`config.mk`:
```
export PLATFORM = ihp-sg13g2
export DESIGN_NAME = vme_system_arbiter
export DESIGN_NICKNAME = d
export VERILOG_FILES = /design/src/rtl/vme_pkg.sv /design/src/rtl/vme_sync2.sv /design/src/rtl/vme_system_arbiter.sv
export SDC_FILE = /design/constraint.sdc
export NUM_CORES = 1
export LEC_CHECK = 0
export BUFFER_PORTS_ARGS = -buffer_cell sg13g2_buf_2
export CORE_UTILIZATION = 56
export DETAILED_ROUTE_END_ITERATION = 10
export GPL_ROUTABILITY_DRIVEN = 0
export PLACE_DENSITY = 0.84
export SLEW_MARGIN = 20
export SYNTH_ARGS = -nofsm -noshare
export SYNTH_HDL_FRONTEND = slang
export SYNTH_SLANG_ARGS = --single-unit
```
`constraint.sdc`:
```
create_clock -name clock -period 1.3 [get_ports clock]
set_input_delay 0.26 -clock clock [delete_from_list [all_inputs] [get_ports clock]]
set_output_delay 0.26 -clock clock [all_outputs]
set_load 0.03 [all_outputs]
```
`src/rtl/vme_pkg.sv`:
```
// Shared VME package: bus signal polarity, arbiter state encodings and level selection helpers,
// plus constants used by the transfer block.
package vme_pkg;

    localparam logic ACTIVE   = 1'b0;
    localparam logic INACTIVE = 1'b1;

    typedef enum logic [1:0] {
        ST_IDLE    = 2'b00,
        ST_GRANT   = 2'b01,
        ST_BUSY    = 2'b10,
        ST_RELEASE = 2'b11
    } arb_state_e;

    // Transfer block address modifiers and DTACK watchdog length
    localparam logic [5:0] AM_A24_DATA   = 6'h39;
    localparam logic [5:0] AM_A32_DATA   = 6'h09;
    localparam int         DTACK_TIMEOUT = 256;

    function automatic logic [1:0] pri_pick(input logic [3:0] req);
        logic [1:0] sel;
        sel = 2'd0;
        for (int i = 0; i < 4; i++) begin
            if (req[i]) sel = 2'(i);
        end
        return sel;
    endfunction

    // Later iterations overwrite earlier ones, so last-1 wins and last itself is the fallback.
    function automatic logic [1:0] rrs_pick(input logic [3:0] req, input logic [1:0] last);
        logic [1:0] sel;
        logic [1:0] lvl;
        sel = last;
        for (int i = 4; i >= 1; i--) begin
            lvl = last - 2'(i);
            if (req[lvl]) sel = lvl;
        end
        return sel;
    endfunction

endpackage

```
`src/rtl/vme_sync2.sv`:
```
// Two-flop synchronizer for asynchronous bus lines; resets to a chosen idle value.
module vme_sync2 #(
    parameter int               WIDTH = 1,
    parameter logic [WIDTH-1:0] INIT  = '1
) (
    input  logic             clock,
    input  logic             reset,
    input  logic [WIDTH-1:0] async_in,
    output logic [WIDTH-1:0] sync_out
);

    logic [WIDTH-1:0] meta;

    always_ff @(posedge clock) begin
        if (!reset) begin
            meta     <= INIT;
            sync_out <= INIT;
        end else begin
            meta     <= async_in;
            sync_out <= meta;
        end
    end

endmodule

```
`src/rtl/vme_system_arbiter.sv`:
```
// VME system controller arbiter: PRI/RRS selection over BR3..BR0 with grant timeout and bus clear.
// state   | meaning
// IDLE    | waiting for a request with the bus free
// GRANT   | one BG driven, waiting for BBSY
// BUSY    | owner holds the bus; BCLR when a higher level waits (PRI)
// RELEASE | one dead cycle with all BG/BCLR inactive
module vme_system_arbiter
    import vme_pkg::*;
#(
    parameter int GRANT_TIMEOUT = 64
) (
    input  logic       clock,
    input  logic       reset,
    input  logic       arb_mode,
    input  logic [3:0] vme_bus_request,
    input  logic       vme_bbsy,
    output logic [3:0] vme_bus_grant,
    output logic       vme_bclr,
    output logic [1:0] arb_owner,
    output logic [1:0] arb_state,
    output logic       arb_timeout
);

    localparam int               CNT_W    = $clog2(GRANT_TIMEOUT + 1);
    localparam logic [CNT_W-1:0] CNT_LAST = CNT_W'(GRANT_TIMEOUT - 1);

    logic [4:0]       sync_bus;
    logic [3:0]       req;
    logic             bbsy;
    logic [3:0]       above_mask;
    arb_state_e       state, state_nxt;
    logic [1:0]       owner_nxt;
    logic [CNT_W-1:0] wait_cnt, wait_cnt_nxt;
    logic             mode_lat, mode_nxt;
    logic             timeout_nxt;

    vme_sync2 #(
        .WIDTH (5),
        .INIT  ({5{INACTIVE}})
    ) u_sync (
        .clock    (clock),
        .reset    (reset),
        .async_in ({vme_bbsy, vme_bus_request}),
        .sync_out (sync_bus)
    );

    assign req  = ~sync_bus[3:0];
    assign bbsy = (sync_bus[4] == ACTIVE);

    always_ff @(posedge clock) begin
        if (!reset) begin
            state       <= ST_IDLE;
            arb_owner   <= 2'd0;
            wait_cnt    <= '0;
            mode_lat    <= 1'b0;
            arb_timeout <= 1'b0;
        end else begin
            state       <= state_nxt;
            arb_owner   <= owner_nxt;
            wait_cnt    <= wait_cnt_nxt;
            mode_lat    <= mode_nxt;
            arb_timeout <= timeout_nxt;
        end
    end

    always_comb begin
        state_nxt    = state;
        owner_nxt    = arb_owner;
        wait_cnt_nxt = '0;
        mode_nxt     = mode_lat;
        timeout_nxt  = 1'b0;
        case (state)
            ST_IDLE: begin
                if ((|req) && !bbsy) begin
                    owner_nxt = arb_mode ? rrs_pick(req, arb_owner) : pri_pick(req);
                    mode_nxt  = arb_mode;
                    state_nxt = ST_GRANT;
                end
            end
            ST_GRANT: begin
                // BBSY outranks withdrawal, which outranks the timeout
                if (bbsy) begin
                    state_nxt = ST_BUSY;
                end else if (!req[arb_owner]) begin
                    state_nxt = ST_RELEASE;
                end else if (wait_cnt == CNT_LAST) begin
                    state_nxt   = ST_RELEASE;
                    timeout_nxt = 1'b1;
                end else begin
                    wait_cnt_nxt = wait_cnt + CNT_W'(1);
                end
            end
            ST_BUSY: begin
                if (!bbsy) state_nxt = ST_RELEASE;
            end
            default: begin
                state_nxt = ST_IDLE;
            end
        endcase
    end

    assign above_mask    = 4'b1110 << arb_owner;
    assign vme_bus_grant = (state == ST_GRANT) ? ~(4'b0001 << arb_owner) : {4{INACTIVE}};
    assign vme_bclr      = (state == ST_BUSY && !mode_lat && (|(req & above_mask))) ? ACTIVE : INACTIVE;
    assign arb_state     = state;

endmodule

```
Yosys cells after proc, flatten, opt, wreduce, memory -nomap -nowiden
Index checks and enable logic that the tools add are counted.

Register bits after elaboration: 23. Output and inout bits: 10. Logic and storage cells: 67.

Add/sub/neg operators: 4. $lt $le $gt $ge: 4. Eq/ne operators: 7. Shift-type cells: 2. Multiplexer cells: 24. Bitwise logic cells: 7. Reduce and logical (&&, ||, !) cells: 12.

Operators by type and width (count): 2-bit two-way mux (11); 2-bit by 3-bit < comparator with 1-bit output (second input constant) (4); 1-bit binary-select mux with 2-bit select (4); 4-bit NOT (2); 4-bit OR reduction (2); 7-bit by 1-bit adder with 7-bit output (second input constant) (1); 7-bit by 6-bit equality test with 1-bit output (second input constant) (1); 1-bit two-way mux (7); 2-bit case mux with 3 select lines (1); 3-bit AND reduction (2); 5-bit OR reduction (1); 4-bit bitwise AND (1); 4-bit two-way mux (1); 4-bit by 1-bit inequality test with 1-bit output (second input constant) (1); 4-bit inequality test (second input constant) (1); 1-bit NOT (4); 4-bit AND reduction (1); 1-bit by 2-bit left shift with 4-bit output (first input constant) (1); 4-bit by 2-bit left shift with 4-bit output (first input constant) (1); 2-bit subtractor (second input constant) (2); 1-bit logical AND (3); 2-bit by 1-bit equality test with 1-bit output (second input constant) (1); 2-bit equality test (second input constant) (1); 2-bit logical NOT (1); 5 further kinds (5).

Logic depth before layout (Yosys ltp)
Gate-level depths: netlist of the first run.

Depth after elaboration: 7. Gate-level depth with buffers: 7. Mapped depth without buffers: 5.

By module
From an unflattened synthesis of the first run, not the netlist that was laid out.

Cells, all modules: 127. Area, all modules: 2358.6 um^2.

By module, submodules not included: vme_system_arbiter (instances 1, cells an instance 105, area an instance 1670.9 um^2); vme_sync2 (instances 1, cells an instance 22, area an instance 687.7 um^2).

Worst setup path after synthesis of the first run
Ideal clock, no wire load.

Kind: register -> output. Start point: register arb_owner[1]. End point: output port vme_bclr. Data arrival time: 0.822 ns. Data required time: 1.040 ns. Path slack: 0.218 ns. Stages on the path, launching flop included: 6. Buffers on the path: 2. Cells stage by stage: dfrbpq_1 buf_8 buf_4 o21ai_1 a22oi_1 or3_1.

Longest elaborated chain between the ends: 5.

Ends and longest elaborated chain: start: declaration (line vme_system_arbiter.sv:19) `output logic [1:0] arb_owner,`; start signal: assignment (line vme_system_arbiter.sv:59) `arb_owner <= owner_nxt;`; 4-bit by 2-bit left shift with 4-bit output (line vme_system_arbiter.sv:102) `assign above_mask = 4'b1110 << arb_owner;`; 4-bit bitwise AND (line vme_system_arbiter.sv:104) `assign vme_bclr = (state == ST_BUSY && !mode_lat && (|(req & above_mask))) ? ACTIVE : INACTIVE;`; 4-bit OR reduction (line vme_system_arbiter.sv:104); 1-bit logical AND (line vme_system_arbiter.sv:104); 1-bit two-way mux (line vme_system_arbiter.sv:104); end: declaration (line vme_system_arbiter.sv:18) `output logic vme_bclr,`.

No other way between the ends.

Worst setup path in the final report of the first run
Same ends and word-level chain as after synthesis.

==> results_dict.tcl, run 1 <==
set metrics [dict create \
    finClkSkew_ns 0.0122 \
    port_buffers 17 \
    share_clk_of_total_power_pct 15.9 \
    grt_pass1_vias 928 \
    drv_slew 0 \
    dominantRegCellSynth "sg13g2_dfrbpq_1" \
    cts.htree.levels 2 \
    core.rowCount 16 \
    worstMarginPinSlew_ns 0.220 \
    fanout_violations 0 \
    avgSynthCellArea_um2 17.3 \
    cts.hold.buffers_added 0 \
    grt_overflow 0 \
    dieHeight_um 97.6 \
    critPathKind "reg2out" \
    grtUsageTotal_pct 5.14 \
    power_leakage_uw 0.0883 \
    max_freq_ghz 0.821 \
    switching_power_uw 258 \
    routed_wl_um 3130 \
    kind_of_capture_point_of_the_worst_setup_path "output port" \
    pre_cts_ws_ns 0.156 \
    ys_types 31 \
    timing.hold.worst.class "in2reg" \
    insertedDiodeCount 0 \
    worstPathRequired_ns 1.04 \
    share_seq_of_total_power_pct 71.2 \
    reg2reg_launch_point "u_sync.sync_out[2]" \
    switching_share_pct 18.8 \
    drtPass1Iterations 4 \
    internal_power_uw 1110 \
    wl_per_cell_um 17.9 \
    post-synth-top-area-fraction_pct 51.4 \
    hp-start "vme_bus_request[2]" \
    report.final.setup_viol 0 \
    reg2reg_setup_slack_ns 0.26 \
    n_tap_cell 0 \
    synth_area_leader_cell "sg13g2_dfrbpq_1" \
    holdPathStages 2 \
    worstPathArrival_ns 0.96 \
    antenna_found_initial 0 \
    layout_min_cycle_time_ns 1.22 \
    cts.sinks 23 \
    drt-metal2-wl_um 1590 \
    synthesis.area_um2 2190 \
    core_area_um2 3740 \
    cts-root-buf "sg13g2_buf_2" \
    reg2regPathDepth 6 \
    period_share_pct 93.7 \
    synthesis.instances 127 \
    cts_tree "done" \
    timing.hold.worst_endpoint "u_sync.meta[2]" \
    synth_seq_area_share_pct 51.4 \
    vias 932 \
    timing.final.ws_setup_ns 0.0815 \
    layout.filler_cells 179 \
    dr.first_iter.drc_count 113 \
    floorplan.initialDensity_pct 58.5 \
    area.sequential_um2 1130 \
    max_slew_margin_pct 91.2 \
    metal4RoutedLength_um 206 \
    worst-path-max-fanout 8 \
    synth-warning-count 1 \
    vdd_drop_max_uv 6340 \
    flip_flop_and_latch_count_after_synthesis 23 \
    finalHoldViolations 0 \
    pwr_density_cell_nw_per_um2 543 \
    cts-root-to-sink-buffers 2 \
    dp.final_hpwl_um 2390 \
    detailroute.wirelength.metal3_um 1330 \
    fp.dieArea_um2 9520 \
    ant_nets 0 \
    via_per_inst 5.33 \
    layout-drive-gt1-share_pct 17.1 \
    tritoncts.num_buffers 5 \
    insertion_delay_ns 0.20 \
    outcome "finished, final reports clean" \
    cts.reportedPaths.clkPinSlew_ns 0.07 \
    timing.max_cap.violations 0 \
    multi_input_comb_area_um2 931 \
    die_width_um 97.6 \
    netlist_top_cells_area "sg13g2_dfrbpq_1 (51%), sg13g2_nand2b_1 (7.0%), sg13g2_nand2_1 (4.0%)" \
    design.portCount 18 \
    hold_ws_ns 0.218 \
    grt_start_max_net_pins 9 \
    nets 184 \
    grt_pass1_wl_um 5240 \
    design_power_total_uw 1370 \
    combinational_share_of_power_pct 12.9 \
    drc_errors 0 \
    cp-start-kind "flip-flop" \
    critical_path.reg2reg.endpoint "arb_owner[0]" \
    syn_to_final_growth_pct 15.4 \
]
[metal layers]
metal / up-vias / part of all wire [%] / global-route usage (%)
Metal5: - / 0 / 0
Metal4: 0 / 6.6 / 0
Metal3: 38 / 43 / 8.32
Metal2: 374 / 51 / 12.8
Metal1: 520 / - / -
[how the worst max path moves through the flow]
stage                       startpoint           end  depth (start not counted)  slack [ns]
after detailed placement  arb_owner[1]  arb_owner[0]                          6        0.16
after floorplan           arb_owner[1]      vme_bclr                          5        0.22
after CTS                 arb_owner[1]      vme_bclr                          5        0.04
after global placement    arb_owner[1]  arb_owner[0]                          6        0.21
after global routing      arb_owner[1]      vme_bclr                          5      -0.003
final                     arb_owner[1]      vme_bclr                          5        0.08
[area by class of cell]
type	count	area share, %
sequential	23	44.6
timing repair buffer	25	8.46
tie	23	6.60
clock buffer	5	1.79
clock inverter	1	0.215
inverter	7	1.51
multi-input combinational	91	36.8
[cells in the final DEF (no fill, tap or decap)]
| cell | instances |
|---|---|
| sg13g2_a21o_1 | 1 |
| sg13g2_a21oi_1 | 6 |
| sg13g2_a221oi_1 | 2 |
| sg13g2_a22oi_1 | 5 |
| sg13g2_and2_1 | 3 |
| sg13g2_and3_1 | 2 |
| sg13g2_and4_1 | 1 |
| sg13g2_and4_2 | 1 |
| sg13g2_buf_1 | 7 |
| sg13g2_buf_2 | 23 |
| sg13g2_dfrbpq_1 | 22 |
| sg13g2_dfrbpq_2 | 1 |
| sg13g2_inv_1 | 8 |
| sg13g2_mux2_1 | 1 |
| sg13g2_mux4_1 | 1 |
| sg13g2_nand2_1 | 11 |
| sg13g2_nand2_2 | 2 |
| sg13g2_nand2b_1 | 17 |
| sg13g2_nand3_1 | 3 |
| sg13g2_nand4_1 | 3 |
| sg13g2_nor2_1 | 10 |
| sg13g2_nor2b_1 | 4 |
| sg13g2_nor2b_2 | 1 |
| sg13g2_nor3_1 | 1 |
| sg13g2_nor3_2 | 2 |
| sg13g2_o21ai_1 | 6 |
| sg13g2_or2_1 | 1 |
| sg13g2_or3_1 | 2 |
| sg13g2_tiehi | 23 |
| sg13g2_xnor2_1 | 2 |
| sg13g2_xor2_1 | 3 |
[sequential cells by signal, summed over array words and instances, names as in the netlist]
signal	cells
wait_cnt	7
arb_timeout	1
arb_owner	2
arb_state	2
u_sync.meta	5
mode_lat	1
u_sync.sync_out	5
[Yosys cell counts, types with 2 or more instances]
| master | instances |
|---|---|
| sg13g2_nor2_1 | 10 |
| sg13g2_dfrbpq_1 | 23 |
| sg13g2_nand4_1 | 3 |
| sg13g2_nand3_1 | 3 |
| sg13g2_buf_8 | 3 |
| sg13g2_o21ai_1 | 6 |
| sg13g2_inv_1 | 7 |
| sg13g2_and3_1 | 2 |
| sg13g2_a21oi_1 | 6 |
| sg13g2_nand2_1 | 12 |
| sg13g2_nor3_2 | 2 |
| sg13g2_nand2b_1 | 17 |
| sg13g2_xnor2_1 | 2 |
| sg13g2_a22oi_1 | 5 |
| sg13g2_a221oi_1 | 2 |
| sg13g2_nor2b_1 | 4 |
| sg13g2_xor2_1 | 3 |
| sg13g2_and2_1 | 3 |
| sg13g2_or3_1 | 2 |
[power groups by stage]
stage	Combinational, uW	Sequential, uW	Clock [uW]
floorplan	129	1000	0
global placement	162	993	0
detailed placement	166	995	0
CTS	168	979	228
global route	195	976	263
finish	177	978	218
[cells by family (layout without fill, tap and decap cells)]
logic type,Yosys count,after routing,share of synthesized area (%)
flip-flops,23,23,51.4
AO/OA/AOI/OAI,20,20,9.35
XOR/XNOR,5,5,3.31
buffers and inverters,12,38,5.96
multiplexers,2,2,2.57
AND/OR/NAND/NOR,64,64,27.1
other,1,23,0.331
[through the flow]
stage          std cells  utilization [%]  area, um2  setup TNS [ns]
2_1_floorplan        149                -       2350               0
3_3_place_gp         166             65.4       2450               0
4_1_cts              172             66.9       2500               0
5_1_grt              175             67.5       2530        -0.00273
6_report             175             67.5       2530               0
3_5_place_dp         166             65.4       2450               0
[timing repair]
action                                 CTS  global route
setup buffers                            0             3
setup endpoints to repair                1             1
endpoints found under the hold margin    0             0
resized for setup                        2             1
[critical path, cell delays in order (launching register included)]
cell             delay, ns
sg13g2_dfrbpq_2       0.21
sg13g2_buf_2          0.11
sg13g2_inv_1          0.08
sg13g2_a22oi_1        0.09
sg13g2_or3_1          0.15
sg13g2_buf_2          0.11
Power figures use the tool's default switching activity.
==> run 2, diff against run 1 <==
--- a/config.mk
+++ b/config.mk
@@ -9,7 +9,7 @@
 export CORE_UTILIZATION = 56
 export DETAILED_ROUTE_END_ITERATION = 10
 export GPL_ROUTABILITY_DRIVEN = 0
-export PLACE_DENSITY = 0.84
+export PLACE_DENSITY = 0.91
 export SLEW_MARGIN = 20
 export SYNTH_ARGS = -nofsm -noshare
 export SYNTH_HDL_FRONTEND = slang
==> results_dict.tcl, run 2 (synthesized netlist as in run 1, its figures left out) <==
set metrics [dict create \
    outcome "finished, final reports clean" \
    nets 182 \
    cts.sinks 23 \
    grt_pass1_vias 1003 \
    critPathKind "reg2out" \
    drtPass1Iterations 4 \
    vias 979 \
    worstPathArrival_ns 0.92 \
    period_share_pct 90.8 \
    reg.largest.list "wait_cnt x7, u_sync.meta x5, u_sync.sync_out x5" \
    critical_path.startpoint "u_sync.sync_out[3]" \
    timing.final.ws_setup_ns 0.119 \
    postCtsResizedCells 0 \
    worst-path-max-fanout 7 \
    via_per_inst 5.66 \
    reg2reg_setup_slack_ns 0.23 \
    cts-root-to-sink-buffers 2 \
    die_width_um 97.6 \
    cts.reportedPaths.clkPinSlew_ns 0.06 \
    grt_overflow 0 \
    dpl.cell_count 167 \
    final_core_util_pct 67.1 \
    tritoncts.num_buffers 5 \
    dr.first_iter.drc_count 79 \
    max_slew_margin_pct 89.9 \
    design_power_total_uw 1370 \
    setup.worst_path.end "vme_bclr" \
    drc_errors 0 \
    grt_setup_unrepaired "false" \
    timing.hold.worst.class "in2reg" \
    cp-start-kind "flip-flop" \
    grt_start_max_net_pins 9 \
    grt_pass1_wl_um 5650 \
    fp.dieArea_um2 9520 \
    worstPathRequired_ns 1.04 \
    drv_slew 0 \
    power_leakage_uw 0.0872 \
    cts_tree "done" \
    layout-drive-gt1-share_pct 17.3 \
    insertedDiodeCount 0 \
    reg2regPathDepth 6 \
    core.rowCount 16 \
    post-cts-setup-buffer-count 0 \
    kind_of_capture_point_of_the_worst_setup_path "output port" \
    reg2reg_launch_point "arb_owner[1]" \
    insertion_delay_ns 0.19 \
    setup_total_negative_slack_ns 0 \
    core_area_um2 3740 \
    ant_nets 0 \
    report.final.setup_viol 0 \
    cts.htree.levels 2 \
    cp_slowest_stage_delay_ns 0.27 \
    port_buffers 17 \
    dp.final_hpwl_um 2720 \
    pre_cts_ws_ns 0.200 \
    finClkSkew_ns 0.000898 \
    critical-path-slowest-cell "sg13g2_dfrbpq_1" \
    dieHeight_um 97.6 \
    critical_path.cell_chain "nand2_1 > a22oi_1 > or3_1 > buf_2" \
    antenna_found_initial 0 \
    design.portCount 18 \
    fanout_violations 0 \
    n_tap_cell 0 \
    worstMarginPinSlew_ns 0.252 \
    timing.max_cap.violations 0 \
    largest_register_by_flop_count "wait_cnt" \
    syn_to_final_growth_pct 14.7 \
    vdd_drop_max_uv 4650 \
    wl_per_cell_um 19.9 \
    layout.cells.non_filler 173 \
    max_freq_ghz 0.847 \
    pwr_density_cell_nw_per_um2 546 \
    layout_min_cycle_time_ns 1.18 \
    floorplan.initialDensity_pct 58.5 \
    routed_wl_um 3440 \
    critical_path.reg2reg.endpoint "arb_owner[0]" \
    grtUsageTotal_pct 5.43 \
    cts-root-buf "sg13g2_buf_2" \
    cts.hold.buffers_added 0 \
    largest_register_ff_count 7 \
    finalHoldViolations 0 \
    final_cell_mix "sg13g2_tiehi (23), sg13g2_buf_2 (23), sg13g2_dfrbpq_1 (22)" \
]
==> run 2: cell types whose count changed in the layout (fill, tap and decap cells not counted) <==
| cell | delta |
|---|---|
| sg13g2_inv_2 | +1 |
| sg13g2_inv_1 | -1 |
| sg13g2_nand2_2 | -1 |
| sg13g2_nand2_1 | +1 |
| sg13g2_buf_1 | -2 |
==> run 2: how the worst min path moves through the flow <==
| stage | from | to | slack (ns) | cells past startpoint |
|---|---|---|---|---|
| floorplan | u_sync.meta[0] | u_sync.sync_out[0] | 0.25 | 1 |
| global placement | u_sync.meta[0] | u_sync.sync_out[0] | 0.25 | 1 |
| detailed placement | u_sync.meta[1] | u_sync.sync_out[1] | 0.26 | 1 |
| CTS | vme_bus_request[3] | u_sync.meta[3] | 0.21 | 2 |
| global route | vme_bus_request[3] | u_sync.meta[3] | 0.19 | 2 |
| finish | vme_bus_request[3] | u_sync.meta[3] | 0.22 | 2 |
==> run 2: metrics by stage <==
stage                     hold slack, ns  instance area [um2]
after floorplan                    0.253                 2350
after global placement             0.254                 2460
after detailed placement           0.257                 2460
after CTS                          0.212                 2510
after global routing               0.194                 2510
final                              0.217                 2510
==> run 2: layer usage <==
| layer | vias up | share of wire [%] | global-route usage [%] | wire (um) |
|---|---|---|---|---|
| Metal3 | 49 | 39 | 7.35 | 1340 |
| Metal4 | 0 | 8.6 | 0.999 | 294 |
| Metal5 | - | 0 | 0 | 0 |
| Metal1 | 516 | - | - | - |
| Metal2 | 414 | 52 | 14.5 | 1800 |
==> run 2: power by group <==
part / internal [uW] / switching, uW
Combinational: 74.2 / 102
Sequential: 959 / 20.0
Clock: 79.2 / 138
Total: 1110 / 260
==> run 2: layout make-up <==
cell class | instances | area, um2
Clock buffer | 5 | 45.4
Sequential cell | 23 | 1130
Tie cell | 23 | 167
Multi-Input combinational cell | 91 | 927
Clock inverter | 1 | 5.44
Timing Repair Buffer | 23 | 200
Inverter | 7 | 39.9
Fill cell | 190 | 1230
==> run 2: critical path, delay by kind of cell, from the launching register on <==
family | cells | cell delay (ns)
flip-flops | 1 | 0.27
AND/OR/NAND/NOR | 2 | 0.24
AO/OA/AOI/OAI | 1 | 0.11
buffers and inverters | 1 | 0.11
